The PDK used here is IHP SG13G2 with a modified .lib file: the timing, capacitance and power values were changed, while the .lef, .gds and wire RC files are unchanged. All results below are for the modified .lib, and differ from what the original PDK gives.

File: src/rtl/audio_gain_ramp.sv
// Multi-channel audio gain stage with per-frame gain ramping and saturation.
// One shared multiplier processes one channel per clock between valid/ready handshakes.
module audio_gain_ramp #(
    parameter int WIDTH     = 16,
    parameter int CHANNELS  = 2,
    parameter int GAIN_W    = 8,
    parameter int FRAC      = 4,
    parameter int RAMP_STEP = 1
) (
    input  logic                      clk,
    input  logic                      reset_n,
    input  logic                      in_valid,
    output logic                      in_ready,
    input  logic [CHANNELS*WIDTH-1:0] in_data,
    input  logic [GAIN_W-1:0]         gain_target,
    input  logic                      mute,
    output logic                      out_valid,
    input  logic                      out_ready,
    output logic [CHANNELS*WIDTH-1:0] out_data,
    output logic [CHANNELS-1:0]       clip_flags,
    input  logic                      clip_clear,
    output logic [GAIN_W-1:0]         cur_gain
);

    localparam int PW   = WIDTH + GAIN_W + 1;
    localparam int CH_W = (CHANNELS > 1) ? $clog2(CHANNELS) : 1;
    localparam logic [CH_W-1:0] LAST_CH = CH_W'(CHANNELS - 1);

    typedef enum logic [1:0] {IDLE, CALC, OUT} state_t;

    state_t                    state_q;
    logic                      in_ready_q;
    logic                      out_valid_q;
    logic [CHANNELS*WIDTH-1:0] frame_q;
    logic [CHANNELS*WIDTH-1:0] out_data_q;
    logic [GAIN_W-1:0]         frame_gain_q;
    logic [GAIN_W-1:0]         cur_gain_q;
    logic [CH_W-1:0]           ch_q;
    logic [CHANNELS-1:0]       clip_q;
    logic [CHANNELS-1:0]       clip_d;
    logic [WIDTH-1:0]          sample;
    logic [WIDTH:0]            res;

    // Move cur toward tgt by at most RAMP_STEP, landing exactly on tgt.
    function automatic logic [GAIN_W-1:0] ramp_gain(input logic [GAIN_W-1:0] cur,
                                                    input logic [GAIN_W-1:0] tgt);
        logic [GAIN_W-1:0] step;
        step = GAIN_W'(RAMP_STEP);
        if (tgt >= cur) begin
            if ((tgt - cur) <= step) return tgt;
            return cur + step;
        end
        if ((cur - tgt) <= step) return tgt;
        return cur - step;
    endfunction

    // Returns {clipped, value}; the shift floors because it is arithmetic.
    function automatic logic [WIDTH:0] scale_sat(input logic signed [WIDTH-1:0] s,
                                                 input logic [GAIN_W-1:0]       g);
        logic signed [PW-1:0] sx;
        logic signed [PW-1:0] gx;
        logic signed [PW-1:0] p;
        logic signed [PW-1:0] r;
        sx = {{(PW-WIDTH){s[WIDTH-1]}}, s};
        gx = {{(PW-GAIN_W){1'b0}}, g};
        p  = sx * gx;
        r  = p >>> FRAC;
        if (!r[PW-1] && (|r[PW-2:WIDTH-1]))
            return {1'b1, 1'b0, {(WIDTH-1){1'b1}}};
        if (r[PW-1] && !(&r[PW-2:WIDTH-1]))
            return {1'b1, 1'b1, {(WIDTH-1){1'b0}}};
        return {1'b0, r[WIDTH-1:0]};
    endfunction

    assign sample = frame_q[ch_q*WIDTH +: WIDTH];
    assign res    = scale_sat(sample, frame_gain_q);

    always_comb begin
        clip_d = clip_q;
        if (clip_clear) clip_d = '0;
        if (state_q == CALC && res[WIDTH]) clip_d[ch_q] = 1'b1;
    end

    always_ff @(posedge clk or negedge reset_n) begin
        if (!reset_n) begin
            state_q      <= IDLE;
            in_ready_q   <= 1'b1;
            out_valid_q  <= 1'b0;
            frame_q      <= '0;
            out_data_q   <= '0;
            frame_gain_q <= '0;
            cur_gain_q   <= '0;
            ch_q         <= '0;
            clip_q       <= '0;
        end else begin
            clip_q <= clip_d;
            case (state_q)
                IDLE: begin
                    if (in_valid) begin
                        frame_q      <= in_data;
                        frame_gain_q <= cur_gain_q;
                        cur_gain_q   <= ramp_gain(cur_gain_q, mute ? '0 : gain_target);
                        ch_q         <= '0;
                        in_ready_q   <= 1'b0;
                        state_q      <= CALC;
                    end
                end
                CALC: begin
                    out_data_q[ch_q*WIDTH +: WIDTH] <= res[WIDTH-1:0];
                    if (ch_q == LAST_CH) begin
                        out_valid_q <= 1'b1;
                        state_q     <= OUT;
                    end else begin
                        ch_q <= ch_q + 1'b1;
                    end
                end
                OUT: begin
                    if (out_ready) begin
                        out_valid_q <= 1'b0;
                        in_ready_q  <= 1'b1;
                        state_q     <= IDLE;
                    end
                end
                default: begin
                    in_ready_q  <= 1'b1;
                    out_valid_q <= 1'b0;
                    state_q     <= IDLE;
                end
            endcase
        end
    end

    assign in_ready   = in_ready_q;
    assign out_valid  = out_valid_q;
    assign out_data   = out_data_q;
    assign clip_flags = clip_q;
    assign cur_gain   = cur_gain_q;

endmodule
File: config.mk
export PLATFORM = ihp-sg13g2
export DESIGN_NAME = audio_gain_ramp
export DESIGN_NICKNAME = d
export VERILOG_FILES = /design/src/rtl/audio_gain_ramp.sv
export SDC_FILE = /design/constraint.sdc
export NUM_CORES = 1
export LEC_CHECK = 0
export BUFFER_PORTS_ARGS = -buffer_cell sg13g2_buf_1
export CAP_MARGIN = 25
export CORE_UTILIZATION = 64
export CTS_CLUSTER_DIAMETER = 200
export DETAILED_ROUTE_END_ITERATION = 8
export GPL_TIMING_DRIVEN = 0
export LIB_FILES = /design/modified/sg13g2_stdcell_typ_1p20V_25C.lib
export PLACE_DENSITY = 0.84
export SLEW_MARGIN = 30
export SYNTH_ARGS = -nofsm -noshare
export SYNTH_HDL_FRONTEND = slang
export SYNTH_SLANG_ARGS = --single-unit
File: constraint.sdc
create_clock -name clk -period 2.7 [get_ports clk]
set_input_delay 0.135 -clock clk [delete_from_list [all_inputs] [get_ports clk]]
set_output_delay 0.135 -clock clk [all_outputs]
set_load 0.005 [all_outputs]
File: ihp-sg13g2_excerpts/config.mk
# Excerpt of ihp-sg13g2/config.mk
# The design's config.mk overrides what is set with ?=.
export DONT_USE_CELLS += \
sg13g2_lgcp_1 \
sg13g2_sighold \
sg13g2_slgcp_1 \
sg13g2_dfrbp_2
export MIN_ROUTING_LAYER    ?= Metal2
export MAX_ROUTING_LAYER    ?= Metal5
File: ihp-sg13g2_excerpts/tech.lef
# Excerpt of ihp-sg13g2/lef/sg13g2_tech.lef
LAYER Metal1
  TYPE ROUTING ;
  DIRECTION HORIZONTAL ;
  PITCH 0.42 ;
  WIDTH 0.16 ;
END Metal1
LAYER Metal2
  TYPE ROUTING ;
  DIRECTION VERTICAL ;
  PITCH 0.48 ;
  WIDTH 0.20 ;
END Metal2
LAYER Metal3
  TYPE ROUTING ;
  DIRECTION HORIZONTAL ;
  PITCH 0.42 ;
  WIDTH 0.20 ;
END Metal3
LAYER Metal4
  TYPE ROUTING ;
  DIRECTION VERTICAL ;
  PITCH 0.48 ;
  WIDTH 0.20 ;
END Metal4
LAYER Metal5
  TYPE ROUTING ;
  DIRECTION HORIZONTAL ;
  PITCH 0.42 ;
  WIDTH 0.20 ;
END Metal5
# Excerpt of ihp-sg13g2/lef/sg13g2_stdcell.lef
SITE CoreSite
  CLASS CORE ;
  SIZE 0.48 BY 3.78 ;
END CoreSite
File: ihp-sg13g2_excerpts/setRC.tcl
# Excerpt of ihp-sg13g2/setRC.tcl
# Resistance in kohm and capacitance in pF, per um of wire. Final timing uses extracted values instead.
set_layer_rc -layer Metal2 -resistance 2.53519E-03 -capacitance 1.69121E-04
set_layer_rc -layer Metal3 -resistance 1.54329E-03 -capacitance 1.82832E-04
set_layer_rc -layer Metal4 -resistance 6.31424E-04 -capacitance 1.66454E-04
set_layer_rc -layer Metal5 -resistance 6.84051E-04 -capacitance 8.57431E-05
set_wire_rc -signal -resistance 2.07259E-03 -capacitance 1.73072E-04
set_wire_rc -clock -resistance 2.48603E-03 -capacitance 1.44812E-04
File: ihp-sg13g2_excerpts/modified/cells.lib
/* modified .lib (not the original values) */
/* Excerpt of the modified library that the flow read. Cells: for some kinds of gate, the type with
   the most instances after synthesis (run 1). Some cells of the worst setup path after synthesis
   (run 1) are included. Delay tables are given for some arcs of that path, cut to the rows and
   columns near its slews and loads. Where several tables fit an arc's edges, the slowest sets its
   delay; tables that set no delay on this path are left out. The other tables are samples, cut to
   their first index points. Everything else is left out. */
/* /design/modified/sg13g2_stdcell_typ_1p20V_25C.lib (modified) */
library (sg13g2_stdcell_typ_1p20V_25C) {
  delay_model : table_lookup;
  capacitive_load_unit (1,pf);
  leakage_power_unit : "1pW";
  time_unit : "1ns";
  voltage_unit : "1V";
  nom_voltage : 1.2;
  power_lut_template (POWER_7x7ds1) {
    variable_1 : input_transition_time;
    variable_2 : total_output_net_capacitance;
  }
  lu_table_template (TIMING_DELAY_7x7ds1) {
    variable_1 : input_net_transition;
    variable_2 : total_output_net_capacitance;
  }
  power_lut_template (passive_POWER_7x1ds1) {
    variable_1 : input_transition_time;
  }
  cell (sg13g2_a21oi_1) {
    area : 9.072;
    cell_leakage_power : 98.4502;
    pin (Y) {
      direction : "output";
      function : "!((A1*A2)+B1)";
    }
    pin (A1) {
      direction : "input";
      capacitance : 0.00271253;
    }
    pin (A2) {
      direction : "input";
      capacitance : 0.00274454;
    }
    pin (B1) {
      direction : "input";
      capacitance : 0.00259046;
    }
  }
  cell (sg13g2_a221oi_1) {
    area : 14.5152;
    pin (Y) {
      direction : "output";
      function : "!((A1*A2)+(B1*B2)+C1)";
      timing () {
        related_pin : "B2";
        timing_sense : negative_unate;
        timing_type : combinational;
        when : "(A1 * !A2 * B1 * !C1)";
        cell_rise (TIMING_DELAY_7x7ds1) {
          index_1 ("0.0186, 0.0966");
          index_2 ("0.001, 0.0234, 0.039");
          values ( \
            "0.0847954, 0.242451, 0.350881", \
            "0.107651, 0.266696, 0.375389" \
          );
        }
      }
    }
    pin (A1) {
      direction : "input";
      capacitance : 0.0026699;
    }
    pin (A2) {
      direction : "input";
      capacitance : 0.00270222;
    }
    pin (B1) {
      direction : "input";
      capacitance : 0.00263208;
    }
    pin (B2) {
      direction : "input";
      capacitance : 0.00271853;
    }
    pin (C1) {
      direction : "input";
      capacitance : 0.00257031;
    }
  }
  cell (sg13g2_and2_1) {
    area : 9.072;
    cell_leakage_power : 119.721;
    pin (X) {
      direction : "output";
      function : "(A*B)";
      timing () {
        related_pin : "A";
        timing_sense : positive_unate;
        timing_type : combinational;
        cell_rise (TIMING_DELAY_7x7ds1) {
          index_1 ("0.0186, 0.0966");
          index_2 ("0.001, 0.0234");
          values ( \
            "0.0404415, 0.0824", \
            "0.0600772, 0.102629" \
          );
        }
      }
    }
    pin (A) {
      direction : "input";
      capacitance : 0.00249171;
    }
    pin (B) {
      direction : "input";
      capacitance : 0.0024854;
    }
  }
  cell (sg13g2_buf_1) {
    area : 7.2576;
    cell_leakage_power : 191.952;
    pin (X) {
      direction : "output";
      function : "A";
    }
    pin (A) {
      direction : "input";
      capacitance : 0.00251236;
    }
  }
  cell (sg13g2_buf_8) {
    area : 23.5872;
    pin (X) {
      direction : "output";
      function : "A";
      timing () {
        related_pin : "A";
        timing_sense : positive_unate;
        timing_type : combinational;
        cell_fall (TIMING_DELAY_7x7ds1) {
          index_1 ("0.0186, 0.0966");
          index_2 ("0.001, 0.1872");
          values ( \
            "0.0504326, 0.102867", \
            "0.0801584, 0.133561" \
          );
        }
      }
    }
    pin (A) {
      direction : "input";
      capacitance : 0.00950802;
    }
  }
  cell (sg13g2_dfrbpq_1) {
    area : 48.9888;
    cell_leakage_power : 694.302;
    pin (Q) {
      direction : "output";
      function : "IQ";
      timing () {
        related_pin : "CLK";
        timing_sense : non_unate;
        timing_type : rising_edge;
        cell_rise (TIMING_DELAY_7x7ds1) {
          index_1 ("0.0186, 0.0966, 0.174");
          index_2 ("0.001, 0.0234, 0.039");
          values ( \
            "0.101603, 0.144011, 0.172167", \
            "0.126024, 0.168806, 0.197037", \
            "0.142709, 0.185413, 0.213636" \
          );
        }
      }
    }
    pin (CLK) {
      direction : "input";
      capacitance : 0.00254811;
      internal_power () {
        rise_power (passive_POWER_7x1ds1) {
          index_1 ("0.0186, 0.0966, 0.174");
          values ( \
            "0.0107154, 0.0103407, 0.0103663" \
          );
        }
      }
    }
    pin (D) {
      direction : "input";
      capacitance : 0.00130605;
    }
    pin (RESET_B) {
      direction : "input";
      capacitance : 0.00467973;
    }
    ff (IQ,IQN) {
      clear : "RESET_B'";
      clocked_on : "CLK";
      next_state : "D";
    }
  }
  cell (sg13g2_inv_1) {
    area : 5.4432;
    cell_leakage_power : 78.124;
    pin (Y) {
      direction : "output";
      function : "!(A)";
      timing () {
        related_pin : "A";
        timing_sense : negative_unate;
        timing_type : combinational;
        cell_rise (TIMING_DELAY_7x7ds1) {
          index_1 ("0.0186, 0.0966, 0.174");
          index_2 ("0.001, 0.0234");
          values ( \
            "0.0131614, 0.054334", \
            "0.0254934, 0.0815226", \
            "0.031654, 0.103059" \
          );
        }
      }
    }
    pin (A) {
      direction : "input";
      capacitance : 0.00235131;
    }
  }
  cell (sg13g2_mux2_1) {
    area : 18.144;
    cell_leakage_power : 270.973;
    pin (X) {
      direction : "output";
      function : "(!S*A0)+(S*A1)";
      timing () {
        related_pin : "S";
        timing_sense : negative_unate;
        timing_type : combinational;
        when : "(A0 * !A1)";
        cell_fall (TIMING_DELAY_7x7ds1) {
          index_1 ("0.0186, 0.0966, 0.174");
          index_2 ("0.001, 0.0234");
          values ( \
            "0.124746, 0.184216", \
            "0.154793, 0.214197", \
            "0.173939, 0.233238" \
          );
        }
      }
    }
    pin (A0) {
      direction : "input";
      capacitance : 0.00250249;
    }
    pin (A1) {
      direction : "input";
      capacitance : 0.00259615;
    }
    pin (S) {
      direction : "input";
      capacitance : 0.00454528;
    }
  }
  cell (sg13g2_nand2_1) {
    area : 7.2576;
    cell_leakage_power : 99.1196;
    pin (Y) {
      direction : "output";
      function : "!(A*B)";
    }
    pin (A) {
      direction : "input";
      capacitance : 0.00314566;
    }
    pin (B) {
      direction : "input";
      capacitance : 0.00324615;
    }
  }
  cell (sg13g2_nand3_1) {
    area : 9.072;
    pin (Y) {
      direction : "output";
      function : "!(A*B*C)";
      timing () {
        related_pin : "C";
        timing_sense : negative_unate;
        timing_type : combinational;
        cell_fall (TIMING_DELAY_7x7ds1) {
          index_1 ("0.0186, 0.0966, 0.174");
          index_2 ("0.001, 0.0234");
          values ( \
            "0.0377197, 0.127059", \
            "0.0547093, 0.147684", \
            "0.0659267, 0.165121" \
          );
        }
      }
    }
    pin (A) {
      direction : "input";
      capacitance : 0.00313895;
    }
    pin (B) {
      direction : "input";
      capacitance : 0.00328034;
    }
    pin (C) {
      direction : "input";
      capacitance : 0.0032473;
    }
  }
  cell (sg13g2_nor2_1) {
    area : 7.2576;
    cell_leakage_power : 125.214;
    pin (Y) {
      direction : "output";
      function : "!(A+B)";
    }
    pin (A) {
      direction : "input";
      capacitance : 0.00294946;
    }
    pin (B) {
      direction : "input";
      capacitance : 0.00283149;
    }
  }
  cell (sg13g2_nor2_2) {
    area : 10.8864;
    pin (Y) {
      direction : "output";
      function : "!(A+B)";
      timing () {
        related_pin : "B";
        timing_sense : negative_unate;
        timing_type : combinational;
        cell_fall (TIMING_DELAY_7x7ds1) {
          index_1 ("0.0186, 0.0966");
          index_2 ("0.001, 0.0234, 0.039");
          values ( \
            "0.0160033, 0.0385644, 0.0526945", \
            "0.031293, 0.0705103, 0.0886464" \
          );
        }
      }
    }
    pin (A) {
      direction : "input";
      capacitance : 0.00562922;
    }
    pin (B) {
      direction : "input";
      capacitance : 0.00543619;
    }
  }
  cell (sg13g2_o21ai_1) {
    area : 9.072;
    cell_leakage_power : 130.439;
    pin (Y) {
      direction : "output";
      function : "!((A1+A2)*B1)";
      timing () {
        related_pin : "B1";
        timing_sense : negative_unate;
        timing_type : combinational;
        when : "(!A1 * A2)";
        cell_rise (TIMING_DELAY_7x7ds1) {
          index_1 ("0.0186, 0.0966");
          index_2 ("0.001, 0.0234, 0.039");
          values ( \
            "0.0180858, 0.0716655, 0.107744", \
            "0.0344945, 0.101607, 0.13847" \
          );
        }
      }
      internal_power () {
        related_pin : "B1";
        rise_power (POWER_7x7ds1) {
          index_1 ("0.0186, 0.0966");
          index_2 ("0.001, 0.0234, 0.039");
          values ( \
            "0.000897593, 0.00116979, 0.00116575", \
            "0.000816306, 0.00104469, 0.00106534" \
          );
        }
      }
    }
    pin (A1) {
      direction : "input";
      capacitance : 0.00343898;
    }
    pin (A2) {
      direction : "input";
      capacitance : 0.00340741;
    }
    pin (B1) {
      direction : "input";
      capacitance : 0.00327382;
    }
  }
  cell (sg13g2_or2_1) {
    area : 9.072;
    cell_leakage_power : 139.023;
    pin (X) {
      direction : "output";
      function : "(A+B)";
    }
    pin (A) {
      direction : "input";
      capacitance : 0.00251812;
    }
    pin (B) {
      direction : "input";
      capacitance : 0.00234306;
    }
  }
  cell (sg13g2_or3_2) {
    area : 14.5152;
    pin (X) {
      direction : "output";
      function : "(A+B+C)";
      timing () {
        related_pin : "B";
        timing_sense : positive_unate;
        timing_type : combinational;
        cell_rise (TIMING_DELAY_7x7ds1) {
          index_1 ("0.0966, 0.174, 0.3294");
          index_2 ("0.001, 0.0468");
          values ( \
            "0.0764617, 0.125705", \
            "0.0963038, 0.14709", \
            "0.125378, 0.179304" \
          );
        }
      }
    }
    pin (A) {
      direction : "input";
      capacitance : 0.0026374;
    }
    pin (B) {
      direction : "input";
      capacitance : 0.00257197;
    }
    pin (C) {
      direction : "input";
      capacitance : 0.00244464;
    }
  }
  cell (sg13g2_xnor2_1) {
    area : 14.5152;
    cell_leakage_power : 356.424;
    pin (Y) {
      direction : "output";
      function : "!(A^B)";
      timing () {
        related_pin : "A";
        timing_sense : non_unate;
        timing_type : combinational;
        cell_rise (TIMING_DELAY_7x7ds1) {
          index_1 ("0.0186, 0.0966, 0.174");
          index_2 ("0.001, 0.0234, 0.039");
          values ( \
            "0.0380773, 0.13049, 0.193443", \
            "0.0573565, 0.153008, 0.216215", \
            "0.069333, 0.172457, 0.23621" \
          );
        }
      }
      internal_power () {
        related_pin : "B";
        rise_power (POWER_7x7ds1) {
          index_1 ("0.0186, 0.0966, 0.174");
          index_2 ("0.001, 0.0234, 0.039");
          values ( \
            "0.00501144, 0.00499061, 0.00487691", \
            "0.00479901, 0.00489833, 0.00487419", \
            "0.00480252, 0.00490711, 0.00487246" \
          );
        }
      }
    }
    pin (A) {
      direction : "input";
      capacitance : 0.00505961;
    }
    pin (B) {
      direction : "input";
      capacitance : 0.00457948;
    }
  }
}
(results with the modified .lib)
Cells and area after synthesis (run 1), for the excerpt's cell types.
Cells by type: nand2_1 (count 245, total area 1778.1 um^2); o21ai_1 (count 197, total area 1787.2 um^2); xnor2_1 (count 136, total area 1974.1 um^2); buf_1 (count 109, total area 791.1 um^2); a21oi_1 (count 106, total area 961.6 um^2); nor2_1 (count 94, total area 682.2 um^2); dfrbpq_1 (count 87, total area 4262.0 um^2); mux2_1 (count 60, total area 1088.6 um^2); and2_1 (count 52, total area 471.7 um^2); inv_1 (count 51, total area 277.6 um^2); nand3_1 (count 49, total area 444.5 um^2); a221oi_1 (count 42, total area 609.6 um^2); or2_1 (count 32, total area 290.3 um^2); buf_8 (count 10, total area 235.9 um^2); or3_2 (count 3, total area 43.5 um^2); nor2_2 (count 3, total area 32.7 um^2); types not in the excerpt (20) (count 474, total area 5564.3 um^2); all cells (count 1750, total area 21295.2 um^2).

Cell delays on the worst setup path before layout (run 1). OpenSTA, ideal clock, no wires.

Path kind: reg-to-reg. Launch clock arrival: 0.0000 ns.

Arc by arc: dfrbpq_1 (pins CLK -> Q, edge in and out rise -> rise, input transition 0.0000 ns, fanout 1, load capacitance 0.0192 pF, arc delay 0.1302 ns); buf_16 (pins A -> X, edge in and out rise -> rise, input transition 0.0567 ns, fanout 10, load capacitance 0.0584 pF, arc delay 0.0686 ns); mux2_1 (pins S -> X, edge in and out rise -> fall, input transition 0.0240 ns, fanout 1, load capacitance 0.0094 pF, arc delay 0.1490 ns); buf_8 (pins A -> X, edge in and out fall -> fall, input transition 0.0479 ns, fanout 7, load capacitance 0.0202 pF, arc delay 0.0670 ns); a221oi_1 (pins A2 -> Y, edge in and out fall -> rise, input transition 0.0193 ns, fanout 2, load capacitance 0.0062 pF, arc delay 0.1302 ns); o21ai_1 (pins A1 -> Y, edge in and out rise -> fall, input transition 0.1157 ns, fanout 1, load capacitance 0.0039 pF, arc delay 0.0630 ns); buf_4 (pins A -> X, edge in and out fall -> fall, input transition 0.0367 ns, fanout 4, load capacitance 0.0117 pF, arc delay 0.0629 ns); a221oi_1 (pins B2 -> Y, edge in and out fall -> rise, input transition 0.0198 ns, fanout 1, load capacitance 0.0026 pF, arc delay 0.0967 ns); a221oi_1 (pins C1 -> Y, edge in and out rise -> fall, input transition 0.0814 ns, fanout 1, load capacitance 0.0039 pF, arc delay 0.0430 ns); buf_4 (pins A -> X, edge in and out fall -> fall, input transition 0.0569 ns, fanout 7, load capacitance 0.0196 pF, arc delay 0.0750 ns); a21o_1 (pins A1 -> X, edge in and out fall -> fall, input transition 0.0249 ns, fanout 1, load capacitance 0.0032 pF, arc delay 0.0795 ns); o21ai_1 (pins B1 -> Y, edge in and out fall -> rise, input transition 0.0223 ns, fanout 1, load capacitance 0.0030 pF, arc delay 0.0236 ns); (+6 left out); buf_4 (pins A -> X, edge in and out fall -> fall, input transition 0.0306 ns, fanout 6, load capacitance 0.0190 pF, arc delay 0.0646 ns); a221oi_1 (pins A1 -> Y, edge in and out fall -> rise, input transition 0.0239 ns, fanout 2, load capacitance 0.0052 pF, arc delay 0.1155 ns); or3_2 (pins B -> X, edge in and out rise -> rise, input transition 0.1069 ns, fanout 3, load capacitance 0.0115 pF, arc delay 0.0904 ns); nand3_1 (pins C -> Y, edge in and out rise -> fall, input transition 0.0274 ns, fanout 2, load capacitance 0.0054 pF, arc delay 0.0572 ns); a221oi_1 (pins B1 -> Y, edge in and out fall -> rise, input transition 0.0474 ns, fanout 2, load capacitance 0.0062 pF, arc delay 0.1201 ns); o21ai_1 (pins A1 -> Y, edge in and out rise -> fall, input transition 0.1170 ns, fanout 3, load capacitance 0.0110 pF, arc delay 0.0863 ns); a21oi_2 (pins A2 -> Y, edge in and out fall -> rise, input transition 0.0628 ns, fanout 2, load capacitance 0.0081 pF, arc delay 0.0696 ns); nor2_2 (pins B -> Y, edge in and out rise -> fall, input transition 0.0496 ns, fanout 1, load capacitance 0.0094 pF, arc delay 0.0330 ns); buf_8 (pins A -> X, edge in and out fall -> fall, input transition 0.0240 ns, fanout 6, load capacitance 0.0317 pF, arc delay 0.0611 ns); buf_16 (pins A -> X, edge in and out fall -> fall, input transition 0.0220 ns, fanout 10, load capacitance 0.0495 pF, arc delay 0.0587 ns); a21oi_2 (pins B1 -> Y, edge in and out fall -> rise, input transition 0.0202 ns, fanout 2, load capacitance 0.0072 pF, arc delay 0.0468 ns); o21ai_1 (pins A2 -> Y, edge in and out rise -> fall, input transition 0.0452 ns, fanout 1, load capacitance 0.0013 pF, arc delay 0.0336 ns).

Arrival: 2.2579 ns. Required time: 2.6217 ns. Setup slack: 0.3638 ns.

(results with the modified .lib)
==> metrics.cfg, run 1 <==
[sta]
slew_headroom = 0.885
hold_violations = 0
timing.fmax_mhz = 349
period_share = 1.06
fanout_violations = 1
finalSetupViolations = 32
worstMarginPinSlew_ns = 0.289
fin_skew_ns = 0.00770
finalCriticalPeriod_ns = 2.86
drv_slew = 0
timing.final.ws_setup_ns = -0.162
rsz0062_at_grt = yes

[detailed_routing]
via_count = 14400
drt_first_pass_iters = 5
route.detailed.drc = 0
drt-wirelength-per-cell_um = 25.6
viasPerCell = 6.68
antenna_left = 0
drt_iter0_markers = 1232
drt-total-wl_um = 55200

[layout]
area_growth_pct = 20.9
final_area_mm2 = 0.0257
n_antenna_cell = 0
drive_above_1_share = 0.125
seq_area_mm2 = 0.00426
utilization = 0.797
multi_input_area_mm2 = 0.0147
num-fill-cells = 1376
nets = 2199

[die]
core_mm2 = 0.0323
fp.dieH_um = 217
die_w_um = 217
rows = 47
start_util = 0.659
io_pins = 90
tap_cells = 0
dieArea_mm2 = 0.0473

[grt]
grt_pass1_wl_um = 86300
grt_overflow_total = 0
grt_max_degree = 17
antenna_found_initial = 0
track_usage = 0.151
first_global_vias = 13400

[clocking]
clk_pin_slew_ns = 0.02
clockBufferDepth = 2
cts_tree = done
cts_root_buffer = buf_8
insertion_delay_ns = 0.25
cts-htree-levels = 4
numCtsBuffers = 17
cts_num_sinks = 87

[yosys]
synth_common_cells = 245 x nand2_1, 197 x o21ai_1, 136 x xnor2_1, 109 x buf_1, 106 x a21oi_1
yosys.area.top_type = dfrbpq_1
ys_top_cells_by_area = dfrbpq_1 20%, xnor2_1 9.3%, o21ai_1 8.4%
synth_compound_area_frac = 0.227
ys_ff_latch = 87
netlist_area_mm2 = 0.0213
synth_top_area_frac = 0.200
ys.warnings.count = 1
synth_cell_types = 36
synth-simple-area-share = 0.281
yosysMostFrequentCell = nand2_1
seq_area_frac_synth = 0.200
synthCells = 1750
syn_area_per_cell_um2 = 12.2
synth.mux.area_fraction = 0.0539
syn_nets = 1796
synthFlopType = dfrbpq_1
synth-xor-area-share = 0.119
synth_comb_area_leader = simple AND/OR/NAND/NOR gates

[placement]
dp_hpwl_um = 41200
place_ws_ns = -1.17
place_area_mm2 = 0.0227
gp_congestion = 0.534
portBuffers = 85

[status]
violations = fanout limit, setup timing
status = finished, violations left

[setup_path]
critical-path-max-stage-delay_ns = 0.15
slowest_stage = a221oi_1
path_class = reg -> reg
r2r_cells = 36
endpoint_kind = flip-flop
cp_top_family = buffers and inverters
crit_cells = 36
cp_max_fo = 8
cp.required_ns = 2.86
arrival_ns = 3.02
worstSetupStartpointType = flip-flop
cp_common_cell = buf_16
path_buf_inv = 16

[min_path]
hold_class = in -> reg
whs_path_depth = 3

[run]
max_cap_violations = 0

-- final timing paths --
path                                end    startpoint  slack, ns
max in group asynchronous   frame_q[16]       reset_n       1.66
setup / recovery            out_data[4]          ch_q      -0.16
hold / removal               state_q[0]      in_valid       0.04
min in group asynchronous    frame_q[8]       reset_n       0.21
hold reg to reg            out_data[30]  out_data[30]       0.18
setup reg to reg            out_data[4]          ch_q      -0.16
-- cell usage in the layout, fill, tap and decap left out, types with 58 or more instances in the layout --
| cell type | Yosys | final |
|---|---|---|
| buf_2 | 70 | 112 |
| a21oi_1 | 106 | 93 |
| buf_1 | 109 | 427 |
| nor2_1 | 94 | 90 |
| nand2_1 | 245 | 242 |
| xnor2_1 | 136 | 136 |
| a22oi_1 | 59 | 59 |
| dfrbpq_1 | 87 | 86 |
| mux2_1 | 60 | 58 |
| o21ai_1 | 197 | 197 |
-- cell families (layout without fill, tap and decap cells) --
family | after synthesis | count (layout)
flip-flops | 87 | 87
buffers and inverters | 272 | 682
AO/OA/AOI/OAI | 466 | 466
multiplexers | 63 | 63
XOR/XNOR | 175 | 175
AND/OR/NAND/NOR | 687 | 687
-- tightest hold or removal path: stages --
cell and delay [ns]:
buf_1 0.04, nand2b_1 0.04, o21ai_1 0.04
-- state kept, by name, indices dropped and copies added (netlist names) --
register,flops
cur_gain,8
frame_q,32
in_ready,1
frame_gain_q,8
clip_flags,2
out_valid,1
ch_q,1
state_q,2
out_data,32
-- what timing repair did --
action / in CTS / in global routing
hold endpoints to repair: 2 / 1
cloned: 0 / 0
pin swaps: 99 / 69
setup buffers: 163 / 54
resized for setup: 134 / 34
setup endpoints to repair: 32 / 32
hold buffers: 2 / 1
-- stage by stage --
step / hold slack, ns / std cells / setup TNS [ns]
3_3_place_gp: 0.172 / 1835 / 0
5_1_grt: 0.0179 / 2160 / -8.77
3_5_place_dp: 0.175 / 1945 / -33.17
2_1_floorplan: 0.171 / 1750 / 0
6_report: 0.0386 / 2160 / -4.20
4_1_cts: 0.00419 / 2117 / 0
-- layout make-up --
class	instances	area share
Timing Repair Buffer	405	0.139
Multi-Input combinational cell	1391	0.571
Buffer	200	0.0823
Inverter	51	0.0108
Clock buffer	26	0.0316
Sequential cell	87	0.166
-- metal layers --
layer	up-vias	wire length, µm	GRT usage	part of all wire
Metal5	-	440	0.00285	0.0080
Metal2	6502	25700	0.385	0.47
Metal4	31	6840	0.0244	0.12
Metal1	6861	-	-	-
Metal3	1033	22200	0.215	0.40
Power of run 1 is not shown: default switching activity piles up to over one toggle a cycle in this logic, so the estimate is an artifact.
==> inputs of run 2 (changes only) <==
Settings changed: CORE_ASPECT_RATIO set to 1.1.
(results with the modified .lib)
==> metrics.cfg, run 2 (synthesis results as in run 1) <==
[detailed_routing]
drt_first_pass_iters = 5
viasPerCell = 6.84
via_count = 14500
drt_iter0_markers = 1522
route.detailed.drc = 0
antenna_left = 0
drt-wirelength-per-cell_um = 26.8
drt-total-wl_um = 56600

[die]
tap_cells = 0
fp.dieH_um = 226
io_pins = 90
dieArea_mm2 = 0.0473
rows = 50
die_w_um = 209
start_util = 0.650
core_mm2 = 0.0327

[grt]
antenna_found_initial = 0
track_usage = 0.152
grt_overflow_total = 0
grt_pass1_wl_um = 85200
first_global_vias = 12900
grt_max_degree = 17

[clocking]
cts_tree = done
cts_num_sinks = 87
cts-htree-levels = 4
insertion_delay_ns = 0.25
cts_root_buffer = buf_8
numCtsBuffers = 17
clockBufferDepth = 2
clk_pin_slew_ns = 0.02

[placement]
place_ws_ns = -1.26
portBuffers = 85
dp_hpwl_um = 41300
gp_congestion = 0.528

[layout]
area_growth_pct = 20.3
drive_above_1_share = 0.141
seq_area_mm2 = 0.00426
utilization = 0.782
nets = 2152
num-fill-cells = 1406
n_antenna_cell = 0
layout_commonest_cell = buf_1
final_cell_mix = 378 x buf_1, 234 x nand2_1, 197 x o21ai_1
multi_input_area_mm2 = 0.0148

[min_path]
whs_path_depth = 3
hold_path_startpoint = in_valid
hold_class = in -> reg
min_to = state_q[0]

[sta]
finalCriticalPeriod_ns = 2.86
fanout_violations = 1
slew_headroom = 0.902
finalSetupViolations = 32
fin_skew_ns = 0.0113
hold_violations = 0
period_share = 1.06
worstMarginPinSlew_ns = 0.245
rsz0062_at_grt = yes
timing.fmax_mhz = 349
drv_slew = 0
timing.final.ws_setup_ns = -0.164

[setup_path]
worstSetupStartpointType = flip-flop
cp_max_fo = 8
slowest_stage = a221oi_1
r2r_cells = 36
cp.required_ns = 2.87
r2r_end = out_data[27]
cp_common_cell = buf_1
critical-path-max-stage-delay_ns = 0.20
rr_startpoint = ch_q
path_class = reg -> reg
arrival_ns = 3.03
r2r_setup_slack_ns = -0.16
endpoint_kind = flip-flop

[status]
violations = fanout limit, setup timing
status = finished, violations left

[run]
max_cap_violations = 0

run 2: worst max path at each step:
stage          from      endpoint  slack [ns]  cells past startpoint
2_1_floorplan  ch_q  out_data[10]        0.36                     29
3_3_place_gp   ch_q  out_data[13]        0.06                     28
6_report       ch_q  out_data[27]       -0.16                     36
5_1_grt        ch_q  out_data[12]       -0.31                     37
4_1_cts        ch_q  out_data[12]       -0.01                     35
3_5_place_dp   ch_q  out_data[12]       -1.26                     34
run 2: layout make-up:
class,instances,share of cell area
plain buffers,201,0.0839
clock buffers,26,0.0318
inverters,51,0.0109
multi-input cells,1391,0.578
flip-flops and latches,87,0.166
repair buffers,357,0.129
run 2: repair_timing:
action                                  in CTS  in global routing
endpoints found under the setup margin      32                 32
pin swaps                                   96                 63
hold buffers                                 2                  0
endpoints found under the hold margin        2                  0
setup buffers                              104                 56
gates resized for setup                    149                 45
run 2: through the flow:
step           instance area, µm²  cells  TNS, ns  hold slack [ns]
2_1_floorplan               21300   1750        0            0.171
3_3_place_gp                21900   1835        0            0.171
3_5_place_dp                22700   1946   -35.89            0.175
4_1_cts                     25000   2066  -0.0646          0.00115
5_1_grt                     25600   2113    -9.29          0.00247
6_report                    25600   2113    -4.22           0.0254
run 2: critical path: cells and delay by family (launching register included):
| family | cells | cell delay (ns) |
|---|---|---|
| AND/OR/NAND/NOR | 4 | 0.28 |
| flip-flops | 1 | 0.15 |
| AO/OA/AOI/OAI | 12 | 0.99 |
| multiplexers | 1 | 0.13 |
| buffers and inverters | 19 | 1.22 |
run 2: routing by layer:
| layer | wire, µm | vias up | global-route usage |
|---|---|---|---|
| Metal1 | - | 6756 | - |
| Metal5 | 521 | - | 0.00146 |
| Metal4 | 8000 | 73 | 0.0174 |
| Metal3 | 22000 | 1140 | 0.211 |
| Metal2 | 26100 | 6486 | 0.403 |
Power of run 2 is left out for the same reason.
